--- src/rtl/mem_bus_arbiter_if.sv ---
// ibus/dbus requester signals and the shared memory port, seen from the core side (master) and the arbiter (slave).
interface mem_bus_arbiter_if #(
    parameter int ADDR_W = 32,
    parameter int DATA_W = 32
);
    localparam int STRB_W = DATA_W / 8;

    logic              ibus_req;
    logic [ADDR_W-1:0] ibus_addr;
    logic [DATA_W-1:0] ibus_rdata;
    logic              ibus_ack;
    logic              ibus_stall;

    logic              dbus_req;
    logic [STRB_W-1:0] dbus_wstrb;
    logic [ADDR_W-1:0] dbus_addr;
    logic [DATA_W-1:0] dbus_wdata;
    logic [DATA_W-1:0] dbus_rdata;
    logic              dbus_ack;
    logic              dbus_stall;

    logic              mem_req;
    logic              mem_wr;
    logic [STRB_W-1:0] mem_wstrb;
    logic [ADDR_W-1:0] mem_addr;
    logic [DATA_W-1:0] mem_wdata;
    logic              mem_addr_ok;
    logic              mem_data_ok;
    logic [DATA_W-1:0] mem_rdata;

    modport slave (
        input  ibus_req, ibus_addr,
        output ibus_rdata, ibus_ack, ibus_stall,
        input  dbus_req, dbus_wstrb, dbus_addr, dbus_wdata,
        output dbus_rdata, dbus_ack, dbus_stall,
        output mem_req, mem_wr, mem_wstrb, mem_addr, mem_wdata,
        input  mem_addr_ok, mem_data_ok, mem_rdata
    );

    modport master (
        output ibus_req, ibus_addr,
        input  ibus_rdata, ibus_ack, ibus_stall,
        output dbus_req, dbus_wstrb, dbus_addr, dbus_wdata,
        input  dbus_rdata, dbus_ack, dbus_stall,
        input  mem_req, mem_wr, mem_wstrb, mem_addr, mem_wdata,
        output mem_addr_ok, mem_data_ok, mem_rdata
    );
endinterface

--- src/rtl/mem_bus_arbiter.sv ---
// Shares one memory port between ibus and dbus, one outstanding transaction; mem_req 1 cycle after req, ack on mem_data_ok.
// Losers stall until served. Define ARB_FAIR_EN to alternate grants under contention (default: fixed dbus-first).
module mem_bus_arbiter #(
    parameter int ADDR_W = 32,
    parameter int DATA_W = 32
) (
    input  logic             clk,
    input  logic             rst,
    mem_bus_arbiter_if.slave bus
);
    localparam int STRB_W = DATA_W / 8;

    typedef enum logic [1:0] {
        IDLE = 2'd0,
        ADDR = 2'd1,
        DATA = 2'd2
    } state_t;

    typedef enum logic {
        OWN_IBUS = 1'b0,
        OWN_DBUS = 1'b1
    } owner_t;

    state_t            state_q;
    owner_t            owner_q;
    logic              mem_req_q;
    logic              mem_wr_q;
    logic [STRB_W-1:0] mem_wstrb_q;
    logic [ADDR_W-1:0] mem_addr_q;
    logic [DATA_W-1:0] mem_wdata_q;

    logic grant_dbus_d;
    logic complete;

`ifdef ARB_FAIR_EN
    owner_t last_grant_q;

    // Under contention the side that did not win last time goes first.
    assign grant_dbus_d = bus.dbus_req & (~bus.ibus_req | (last_grant_q == OWN_IBUS));
`else
    assign grant_dbus_d = bus.dbus_req;
`endif

    // mem_data_ok only counts while a transaction is open; strays in IDLE are dropped.
    assign complete = bus.mem_data_ok &
                      ((state_q == DATA) | ((state_q == ADDR) & bus.mem_addr_ok));

    always_ff @(posedge clk or posedge rst) begin
        if (rst) begin
            state_q     <= IDLE;
            owner_q     <= OWN_IBUS;
            mem_req_q   <= 1'b0;
            mem_wr_q    <= 1'b0;
            mem_wstrb_q <= '0;
            mem_addr_q  <= '0;
            mem_wdata_q <= '0;
`ifdef ARB_FAIR_EN
            last_grant_q <= OWN_IBUS;
`endif
        end else begin
            case (state_q)
                IDLE: begin
                    if (bus.ibus_req | bus.dbus_req) begin
                        owner_q     <= grant_dbus_d ? OWN_DBUS : OWN_IBUS;
                        mem_req_q   <= 1'b1;
                        mem_wr_q    <= grant_dbus_d & (|bus.dbus_wstrb);
                        mem_wstrb_q <= grant_dbus_d ? bus.dbus_wstrb : '0;
                        mem_addr_q  <= grant_dbus_d ? bus.dbus_addr : bus.ibus_addr;
                        mem_wdata_q <= grant_dbus_d ? bus.dbus_wdata : '0;
`ifdef ARB_FAIR_EN
                        last_grant_q <= grant_dbus_d ? OWN_DBUS : OWN_IBUS;
`endif
                        state_q     <= ADDR;
                    end
                end
                ADDR: begin
                    if (bus.mem_addr_ok) begin
                        mem_req_q <= 1'b0;
                        state_q   <= bus.mem_data_ok ? IDLE : DATA;
                    end
                end
                DATA: begin
                    if (bus.mem_data_ok) begin
                        state_q <= IDLE;
                    end
                end
                default: state_q <= IDLE;
            endcase
        end
    end

    assign bus.mem_req    = mem_req_q;
    assign bus.mem_wr     = mem_wr_q;
    assign bus.mem_wstrb  = mem_wstrb_q;
    assign bus.mem_addr   = mem_addr_q;
    assign bus.mem_wdata  = mem_wdata_q;

    assign bus.ibus_ack   = complete & (owner_q == OWN_IBUS);
    assign bus.dbus_ack   = complete & (owner_q == OWN_DBUS);
    assign bus.ibus_rdata = bus.mem_rdata;
    assign bus.dbus_rdata = bus.mem_rdata;
    assign bus.ibus_stall = bus.ibus_req & ~bus.ibus_ack;
    assign bus.dbus_stall = bus.dbus_req & ~bus.dbus_ack;
endmodule

--- src/flat_wrapper.sv ---
// flat-port wrapper written by rule: the top's interface ports become plain ports
module mem_bus_arbiter_flat 
#(
    parameter int ADDR_W = 32,
    parameter int DATA_W = 32
)
  (clk, rst, bus_ibus_req, bus_ibus_addr, bus_ibus_rdata, bus_ibus_ack, bus_ibus_stall, bus_dbus_req, bus_dbus_wstrb, bus_dbus_addr, bus_dbus_wdata, bus_dbus_rdata, bus_dbus_ack, bus_dbus_stall, bus_mem_req, bus_mem_wr, bus_mem_wstrb, bus_mem_addr, bus_mem_wdata, bus_mem_addr_ok, bus_mem_data_ok, bus_mem_rdata);
  mem_bus_arbiter_if #(.ADDR_W(ADDR_W), .DATA_W(DATA_W)) bus_i ();
  input  logic clk;
  input  logic rst;
  input wire logic [$bits(bus_i.ibus_req)-1:0] bus_ibus_req;
  input wire logic [$bits(bus_i.ibus_addr)-1:0] bus_ibus_addr;
  output wire logic [$bits(bus_i.ibus_rdata)-1:0] bus_ibus_rdata;
  output wire logic [$bits(bus_i.ibus_ack)-1:0] bus_ibus_ack;
  output wire logic [$bits(bus_i.ibus_stall)-1:0] bus_ibus_stall;
  input wire logic [$bits(bus_i.dbus_req)-1:0] bus_dbus_req;
  input wire logic [$bits(bus_i.dbus_wstrb)-1:0] bus_dbus_wstrb;
  input wire logic [$bits(bus_i.dbus_addr)-1:0] bus_dbus_addr;
  input wire logic [$bits(bus_i.dbus_wdata)-1:0] bus_dbus_wdata;
  output wire logic [$bits(bus_i.dbus_rdata)-1:0] bus_dbus_rdata;
  output wire logic [$bits(bus_i.dbus_ack)-1:0] bus_dbus_ack;
  output wire logic [$bits(bus_i.dbus_stall)-1:0] bus_dbus_stall;
  output wire logic [$bits(bus_i.mem_req)-1:0] bus_mem_req;
  output wire logic [$bits(bus_i.mem_wr)-1:0] bus_mem_wr;
  output wire logic [$bits(bus_i.mem_wstrb)-1:0] bus_mem_wstrb;
  output wire logic [$bits(bus_i.mem_addr)-1:0] bus_mem_addr;
  output wire logic [$bits(bus_i.mem_wdata)-1:0] bus_mem_wdata;
  input wire logic [$bits(bus_i.mem_addr_ok)-1:0] bus_mem_addr_ok;
  input wire logic [$bits(bus_i.mem_data_ok)-1:0] bus_mem_data_ok;
  input wire logic [$bits(bus_i.mem_rdata)-1:0] bus_mem_rdata;
  assign bus_i.ibus_req = bus_ibus_req;
  assign bus_i.ibus_addr = bus_ibus_addr;
  assign bus_ibus_rdata = bus_i.ibus_rdata;
  assign bus_ibus_ack = bus_i.ibus_ack;
  assign bus_ibus_stall = bus_i.ibus_stall;
  assign bus_i.dbus_req = bus_dbus_req;
  assign bus_i.dbus_wstrb = bus_dbus_wstrb;
  assign bus_i.dbus_addr = bus_dbus_addr;
  assign bus_i.dbus_wdata = bus_dbus_wdata;
  assign bus_dbus_rdata = bus_i.dbus_rdata;
  assign bus_dbus_ack = bus_i.dbus_ack;
  assign bus_dbus_stall = bus_i.dbus_stall;
  assign bus_mem_req = bus_i.mem_req;
  assign bus_mem_wr = bus_i.mem_wr;
  assign bus_mem_wstrb = bus_i.mem_wstrb;
  assign bus_mem_addr = bus_i.mem_addr;
  assign bus_mem_wdata = bus_i.mem_wdata;
  assign bus_i.mem_addr_ok = bus_mem_addr_ok;
  assign bus_i.mem_data_ok = bus_mem_data_ok;
  assign bus_i.mem_rdata = bus_mem_rdata;
  mem_bus_arbiter #(.ADDR_W(ADDR_W), .DATA_W(DATA_W)) u_core (.clk(clk), .rst(rst), .bus(bus_i));
endmodule
--- config.mk ---
export PLATFORM = ihp-sg13g2
export DESIGN_NAME = mem_bus_arbiter_flat
export DESIGN_NICKNAME = d
export VERILOG_FILES = /design/src/rtl/mem_bus_arbiter_if.sv /design/src/rtl/mem_bus_arbiter.sv /design/src/flat_wrapper.sv
export SDC_FILE = /design/constraint.sdc
export NUM_CORES = 1
export LEC_CHECK = 0
export ABC_AREA = 1
export BUFFER_PORTS_ARGS = -buffer_cell sg13g2_buf_2
export CORE_ASPECT_RATIO = 1.25
export CORE_MARGIN = 17
export CORE_UTILIZATION = 40
export CTS_CLUSTER_DIAMETER = 150
export DETAILED_ROUTE_END_ITERATION = 7
export PLACE_DENSITY = 0.79
export SLEW_MARGIN = 20
export SYNTH_ARGS = -nofsm -noshare
export SYNTH_HDL_FRONTEND = slang
export SYNTH_SLANG_ARGS = --single-unit
--- constraint.sdc ---
create_clock -name clk -period 1.8 [get_ports clk]
set_clock_uncertainty 0.15 [all_clocks]
set_input_delay 0.27 -clock clk [delete_from_list [all_inputs] [get_ports clk]]
set_output_delay 0.27 -clock clk [all_outputs]
set_load 0.01 [all_outputs]
# Word-level counts from Yosys, hierarchy flattened
# Index checks and enable logic that the tools add are counted.
[totals]
regBits = 73
input_bits = 138
output_inout_bits = 138
word_cells = 42
[classes]
eq_ne = 5
muxes = 12
bitwise_logic = 12
reduce_logical = 6
[op_table]
columns = ["cell", "count"]
rows = [
  ["32-bit two-way mux", 2],
  ["2-bit two-way mux", 4],
  ["1-bit AND", 7],
  ["2-bit case mux with 3 select lines", 1],
  ["3-bit AND reduction", 2],
  ["4-bit two-way mux", 1],
  ["2-bit inequality test (second input constant)", 2],
  ["4-bit OR reduction", 1],
  ["1-bit two-way mux", 3],
  ["1-bit inverter", 3],
  ["2-bit by 1-bit equality test with 1-bit output (second input constant)", 1],
  ["2-bit equality test (second input constant)", 1],
  ["2-bit zero test", 1],
  ["2-bit by 1-bit inequality test with 1-bit output (second input constant)", 1],
  ["1-bit OR", 2],
  ["1-bit case mux with 2 select lines", 1],
  ["2-bit AND reduction", 1],
  ["2-bit nonzero test", 1],
]

# Depth between registers and ports, before layout
# Gate-level depths: netlist of run 1.
[logic_depth]
word_depth = 7
mapped_depth = 7
depth_no_buf = 6

# Least setup slack after synthesis of run 1
# Ideal clock, no wire load.
[synth_path]
path_type = "input-to-output"
startpoint = "in bus_mem_addr_ok"
endpoint = "out bus_dbus_stall"
arrival_time_ns = 0.675
slack_ns = 0.705
path_stages = 5
n_path_buf = 0
cell_sequence = "nand3_1 nand2_1 nand2_1 nor2b_1 nor2b_1"
[synth_via]
elab_chain_len = 6
[synth_lines]
columns = ["item", "line", "rtl"]
rows = [
  ["from (decl)", "flat_wrapper.sv:28", "input wire logic [$bits(bus_i.mem_addr_ok)-1:0] bus_mem_addr_ok;"],
  ["1-bit AND", "mem_bus_arbiter.sv:46", "((state_q == DATA) | ((state_q == ADDR) & bus.mem_addr_ok));"],
  ["1-bit OR", "mem_bus_arbiter.sv:46", ""],
  ["1-bit AND", "mem_bus_arbiter.sv:45", "assign complete = bus.mem_data_ok &"],
  ["1-bit AND", "mem_bus_arbiter.sv:99", "assign bus.dbus_ack = complete & (owner_q == OWN_DBUS);"],
  ["named net bus_dbus_ack", "flat_wrapper.sv:21", "output wire logic [$bits(bus_i.dbus_ack)-1:0] bus_dbus_ack;"],
  ["1-bit inverter", "mem_bus_arbiter.sv:103", "assign bus.dbus_stall = bus.dbus_req & ~bus.dbus_ack;"],
  ["1-bit AND", "mem_bus_arbiter.sv:103", ""],
  ["to (decl)", "flat_wrapper.sv:22", "output wire logic [$bits(bus_i.dbus_stall)-1:0] bus_dbus_stall;"],
]
# The timed path passes the listed nets, and every way through them passes these cells.

# Final worst setup path of run 1
[layout_path]
startpoint = "in bus_mem_addr_ok"
endpoint = "out bus_dbus_stall"
[layout_via]
elab_chain_len = 6
[layout_lines]
columns = ["item", "line"]
rows = [
  ["1-bit AND", "mem_bus_arbiter.sv:46"],
  ["1-bit OR", "mem_bus_arbiter.sv:46"],
  ["1-bit AND", "mem_bus_arbiter.sv:45"],
  ["1-bit AND", "mem_bus_arbiter.sv:99"],
  ["1-bit inverter", "mem_bus_arbiter.sv:103"],
  ["1-bit AND", "mem_bus_arbiter.sv:103"],
]
# Every way passes these cells.

==> results.md, run 1 <==
- Clk Latency, worst-skew pair: between 200 and 300 ps
- Cells after DPL: 559
- Reg2reg start: u_core.state_q[0]
- Fin cells: 601
- Worst Max-Slew Pin Slew: 224 ps
- Cell Area, Synth: 6660 um^2
- Max transition margin: 91.1%
- Drt pass-1 iters: 4
- Metal3 Use GR: between 10% and 20%
- Most frequent cells in the layout: 185 x buf_2, 103 x o21ai_1, 73 x nand2_1, 73 x dfrbpq_1, 48 x inv_1
- Metal2 track demand over resource: 20.8%
- Die Y: approximately 180 um
- Initial antenna violation count: 0
- Seq cells post-synth: 73
- Ports: about 280
- Setup TNS: 0 ps
- Combinational Power Share: between 20% and 30%
- Avg Inst Size Synth: 15.8 um^2
- Port bufs: 179
- Sequential share of the synthesized area: a little over half
- Tot Pwr: 7.02 mW
- Dpl hpwl: 12,800 um
- Crit share post-route: between 80 and 90%
- TritonCTS Sinks: 73
- CTS tree: built
- Number of diodes: 0
- CP max stage delay: about 340 ps
- Placed cell area: between 7000 and 8000 um^2
- Flop pwr share: ~49%
- Switching Fraction: 24.8%
- Fillers: 893
- WS Path Type: in -> out
- Final setup viols: 0
- Violated checks: fanout limit
- DRT iter0 DRCs: 87
- Core Area: between 15,000 and 20,000 um^2
- Largest net degree at the start of global routing: 17
- Wire per inst: between 20 and 30 um
- CTS H-tree lvls: 4
- Area grow syn2layout: 30.9%
- Post-synthesis cell type count: 16
- GR Util Metal4: less than 1%
- Worst-path maximum fanout: 3
- Cell row count: 37
- Gr ovfl total: 0
- GRT busiest layer: Metal2
- Die X: 149 um
- Leading cell type in the layout, fill and taps excluded: buf_2
- Final count of pins violating max slew: 0
- CP Cell Sequence: dlygate4sd3_1 > buf_2 > nand3_1 > nand2_1 > nand2_1 > nor2b_1 > nor2b_1 > buf_2
- Post-layout min period: 1590 ps
- DRC: 0
- RSZ-0062 raised after global routing: false
- Worst min path class: in -> reg
- Post-route cell area: 8720 um^2
- Vias in the first global route: 3,409
- Cell internal pwr: 5.28 mW
- Peak Freq: 0.628 GHz
- Vias per cell: around 5.3
- LEAKAGE: 527 nW
- Max-fanout violation count: 1
- Synth warnings: 1
- Status: finished, violations left
- Postcts setup bufs: 0
- Startpoint Class: input pin
- Delay-heaviest family, CP: buffers and inverters
- Syn Nets: 560
- Crit. End Element: primary output
- Routed wire length: 16,600 um
- Max stage delay cell, worst path: dlygate4sd3_1
- Gp weighted congestion: 0.551
- Worst setup path startpoint: bus_mem_addr_ok
- Initial core utilization: 41.5%
- Startpoint of the worst hold path: bus_dbus_wstrb[3]
- Clock transition at the registers of the reported paths: 30 ps
- Power Density: ~800 nW/um^2
- Net count, final: 734
- Share of cells above drive strength 1: roughly a third
- Final hold vios: 0
- Die area: 26,600 um^2
- CTS max path bufs: 2
- Peak supply drop: 11,400 uV
- CP bufs+invs: 3
- CTS Root Cell: buf_8
- First-pass GRT wire length: between 20,000 and 25,000 um
- Tot GR Track Use: slightly above 8%
- Post-route ant nets: 0
- Total of max-cap violations: 0
- Post-cts sizing count: 0
- Clk network pwr share: between 20% and 30%
- Vias: approximately 3,200
- WP data arrival: 1170 ps
- Req. time, crit path: 1380 ps
- Gate Count Post-Synth: 422
- TritonCTS buffer count: 17
- Psw: 1.74 mW
- Well Taps: 0
- Hold Worst Slack: 18.7 ps
==> layout make-up <==
cell class / instances / area, um^2 / share of cell area [%]
Clock buffer: 17 / 749 / 8.59
Clock inverter: 7 / 38.1 / 0.437
Inverter: 43 / 241 / 2.77
Multi-Input combinational cell: 220 / 1870 / 21.4
Sequential cell: 73 / 3580 / 41.0
Timing Repair Buffer: 241 / 2250 / 25.8
==> worst reg2reg max path, stage by stage (launching register included) <==
cell	delay [ps]
dfrbpq_1	220
nor2_2	70
o21ai_1	90
buf_2	190
buf_1	210
nand2_1	80
o21ai_1	70
==> per-layer routing <==
layer / part of all wire, % / routed length, um
Metal2: 56 / 9230
Metal3: 42 / 6970
Metal5: 0 / 0
Metal4: 2.5 / 409
==> through the flow <==
step / util, % / setup slack, ps
6_report: 54.4 / 208
5_1_grt: 54.4 / 132
4_1_cts: 54.3 / 201
3_5_place_dp: 47.6 / 385
3_3_place_gp: 47.6 / 451
2_1_floorplan: - / 538
==> sequential cells by signal (all words and copies together), names as in the netlist <==
register,flops
u_core.bus.mem_addr,32
u_core.bus.mem_req,1
u_core.bus.mem_wdata,32
u_core.bus.mem_wr,1
u_core.bus.mem_wstrb,4
u_core.owner_q,1
u_core.state_q,2
==> final timing paths <==
kind	endpoint	slack [ps]	depth (start not counted)
worst max-delay path	bus_dbus_stall	210	8
worst max register to register	u_core.bus.mem_wdata[21]	570	6
worst min-delay path	u_core.bus.mem_wstrb[3]	20	3
worst min register to register	u_core.bus.mem_addr[13]	140	2
min in group asynchronous	u_core.bus.mem_wdata[14]	110	2
max in group asynchronous	u_core.bus.mem_addr[23]	930	4
==> cells in the mapped netlist, drive strengths merged <==
library cell / instances / share of area, %
a21o: 1 / 0.19
a21oi: 1 / 0.14
buf: 86 / 15
dfrbpq: 73 / 54
inv: 43 / 3.6
nand2: 73 / 7.9
nand2b: 33 / 4.5
nand3: 3 / 0.41
nor2: 2 / 0.33
nor2b: 4 / 0.54
o21ai: 103 / 14
==> cells by family after synthesis <==
logic type | synth area share, %
and+or+nand+nor | 13.7
DFF | 53.7
buffers and inverters | 18.3
AOI/OAI and AO/OA | 14.3
==> power groups by stage <==
| stage | logic, mW | registers [mW] | clock network (mW) |
|---|---|---|---|
| after floorplan | 0.949 | 3.56 | 0 |
| after global placement | 1.60 | 3.45 | 0 |
| after detailed placement | 1.66 | 3.47 | 0 |
| after CTS | 1.69 | 3.46 | 1.91 |
| after global routing | 1.85 | 3.52 | 1.97 |
| final | 1.68 | 3.46 | 1.89 |
==> timing repair <==
item / CTS / global route
endpoints found under the setup margin: 0 / 0
hold buffers: 17 / 1
hold endpoints to repair: 17 / 1
Note: power is estimated with default switching activity, not from simulation.
==> inputs of run 2 (changes only) <==
- ABC_CLOCK_PERIOD_IN_PS: unset -> 1800
- BUFFER_PORTS_ARGS: -buffer_cell sg13g2_buf_2 -> -buffer_cell sg13g2_buf_1
- CELL_PAD_IN_SITES_DETAIL_PLACEMENT: unset -> 0
- CELL_PAD_IN_SITES_GLOBAL_PLACEMENT: unset -> 1
- CORE_UTILIZATION: 40 -> 29
- PLACE_DENSITY: 0.79 -> unset
- PLACE_DENSITY_LB_ADDON: unset -> 0.1
==> run 2 against run 1 <==
Compared with the run above:
- the flow still finishes with violations (fanout limit)
- critical path type unchanged
- final cell count increased by 2.5%
- register-to-register slack improved by 30 ps
- final area decreased by 0.79%
- fmax decreased by 5.5%
- largest cell class unchanged
- count of clock-buffer cells in the layout unchanged
- first-iteration DRC count decreased by 14%
- global-route usage decreased by 1.6 points
- worst setup slack got worse by 92 ps
==> results.md, run 2 (synthesis gave the netlist of run 1 again) <==
- Tot Pwr: between 6 and 7 mW
- Well Taps: 0
- Leading cell type in the layout, fill and taps excluded: buf_1
- Power Density: ~790 nW/um^2
- Metal2 WL: 7930 um
- Gp weighted congestion: about 0.56
- Crit share post-route: 93.6%
- Clk Latency, worst-skew pair: 300 ps
- Largest net degree at the start of global routing: 17
- Initial antenna violation count: 0
- Port bufs: 179
- Req. time, crit path: 1380 ps
- Dpl hpwl: 13,600 um
- Post-layout min period: 1680 ps
- CTS H-tree lvls: 4
- CTS max path bufs: 2
- Final count of pins violating max slew: 0
- Fin cells: 616
- Post-route ant nets: 0
- Worst Max-Slew Pin Slew: 232 ps
- Total of max-cap violations: 0
- Die X: 170 um
- WP data arrival: roughly 1300 ps
- Vias: a little over 3,000
- Max-fanout violation count: 1
- Final hold vios: 0
- Most frequent cells in the layout: 217 x buf_1, 103 x o21ai_1, 73 x nand2_1, 73 x dfrbpq_1, 48 x inv_1
- RSZ-0062 raised after global routing: false
- Startpoint Class: input pin
- DR WL Metal3: 8540 um
- DR WL Metal4: 49 um
- Routed wire length: about 17,000 um
- Initial core utilization: between 20% and 30%
- CTS Root Cell: buf_8
- DRT iter0 DRCs: 75
- Ports: 276
- Peak Freq: 0.594 GHz
- Area grow syn2layout: 29.9%
- TritonCTS buffer count: 17
- WS Path Type: in -> out
- TritonCTS Sinks: 73
- Tot GR Track Use: 6.60%
- Cells after DPL: 560
- Crit. End Element: primary output
- Worst-path maximum fanout: 3
- LEAKAGE: around 910 nW
- Core Area: 22,400 um^2
- Max transition margin: 90.7%
- DRC: 0
- CTS tree: built
- Wire per inst: 26.8 um
- Clock transition at the registers of the reported paths: ~30 ps
- Net count, final: ~750
- Gr ovfl total: 0
- Vias in the first global route: 3,490
- Final setup viols: 0
- Worst min path class: in -> reg
- Status: finished, violations left
- Fillers: 1,477
- Postcts setup bufs: 0
- Violated checks: fanout limit
- Reg2reg setup slack: 600 ps
- Die area: 34,500 um^2
- Vias per cell: 5.02
- Cell row count: 44
- Final Core Density: between 30% and 40%
- Setup TNS: 0 ps
- Die Y: 203 um
- Number of diodes: 0
- Drt pass-1 iters: 4
- First-pass GRT wire length: approximately 25,000 um
- Peak supply drop: 6010 uV
- Share of cells above drive strength 1: 4.71%
[run 2: changes by cell type in the layout (fill, tap and decap cells not counted)]
cell	delta
buf_1	+179
buf_2	-179
buf_8	+1
dlygate4sd3_1	+14
nor2b_1	-1
nor2b_2	+1
[run 2: timing repair]
| action | CTS | global route |
|---|---|---|
| setup endpoints to repair | 0 | 1 |
| hold buffers | 31 | 1 |
| hold endpoints to repair | 31 | 1 |
| gates resized for setup | 0 | 1 |
[run 2: final timing paths]
kind	cells after the start	start	endpoint
max	8	bus_mem_addr_ok	bus_dbus_stall
min	3	bus_dbus_wdata[8]	u_core.bus.mem_wdata[8]
max reg2reg	7	u_core.state_q[0]	u_core.bus.mem_wdata[20]
min reg2reg	2	u_core.bus.mem_addr[7]	u_core.bus.mem_addr[7]
max in group asynchronous	4	rst	u_core.bus.mem_addr[9]
min in group asynchronous	2	rst	u_core.bus.mem_wdata[5]
[run 2: report_power, final]
part	internal [mW]	switching, mW	total (mW)
Sequential	3.20	0.239	3.44
Combinational	0.611	0.889	1.50
Clock	1.34	0.560	1.90
Total	5.15	1.69	6.84
[run 2: per-stage QoR]
stage               instance area, um^2  setup WS (ps)  hold WS [ps]
floorplan                          6670            538           135
global placement                   7340            379           127
detailed placement                 7340            374           129
CTS                                8630           76.1          2.55
global route                       8650           11.9          10.7
finish                             8650            116          12.1
[run 2: critical path, cell delays in order]
cell and delay [ps]:
dlygate4sd3_1 350, buf_1 80, nand3_1 120, nand2_1 60, nand2_1 90, nor2b_1 140
nor2b_1 60, buf_1 90
[run 2: metal layers]
metal   part of all wire (%)  vias up  global-route usage [%]
Metal1                     -     1710                       -
Metal2                    48     1375                    14.4
Metal3                    52        9                    12.0
Metal4                  0.30        0                   0.116
Metal5                     0        -                       0
[run 2: final cells by class]
class	count	area, um^2	share of cell area, %
Timing Repair Buffer	256	2180	25.1
Clock buffer	17	749	8.66
Clock inverter	7	38.1	0.440
Sequential cell	73	3580	41.3
Inverter	43	241	2.79
Multi-Input combinational cell	220	1870	21.7
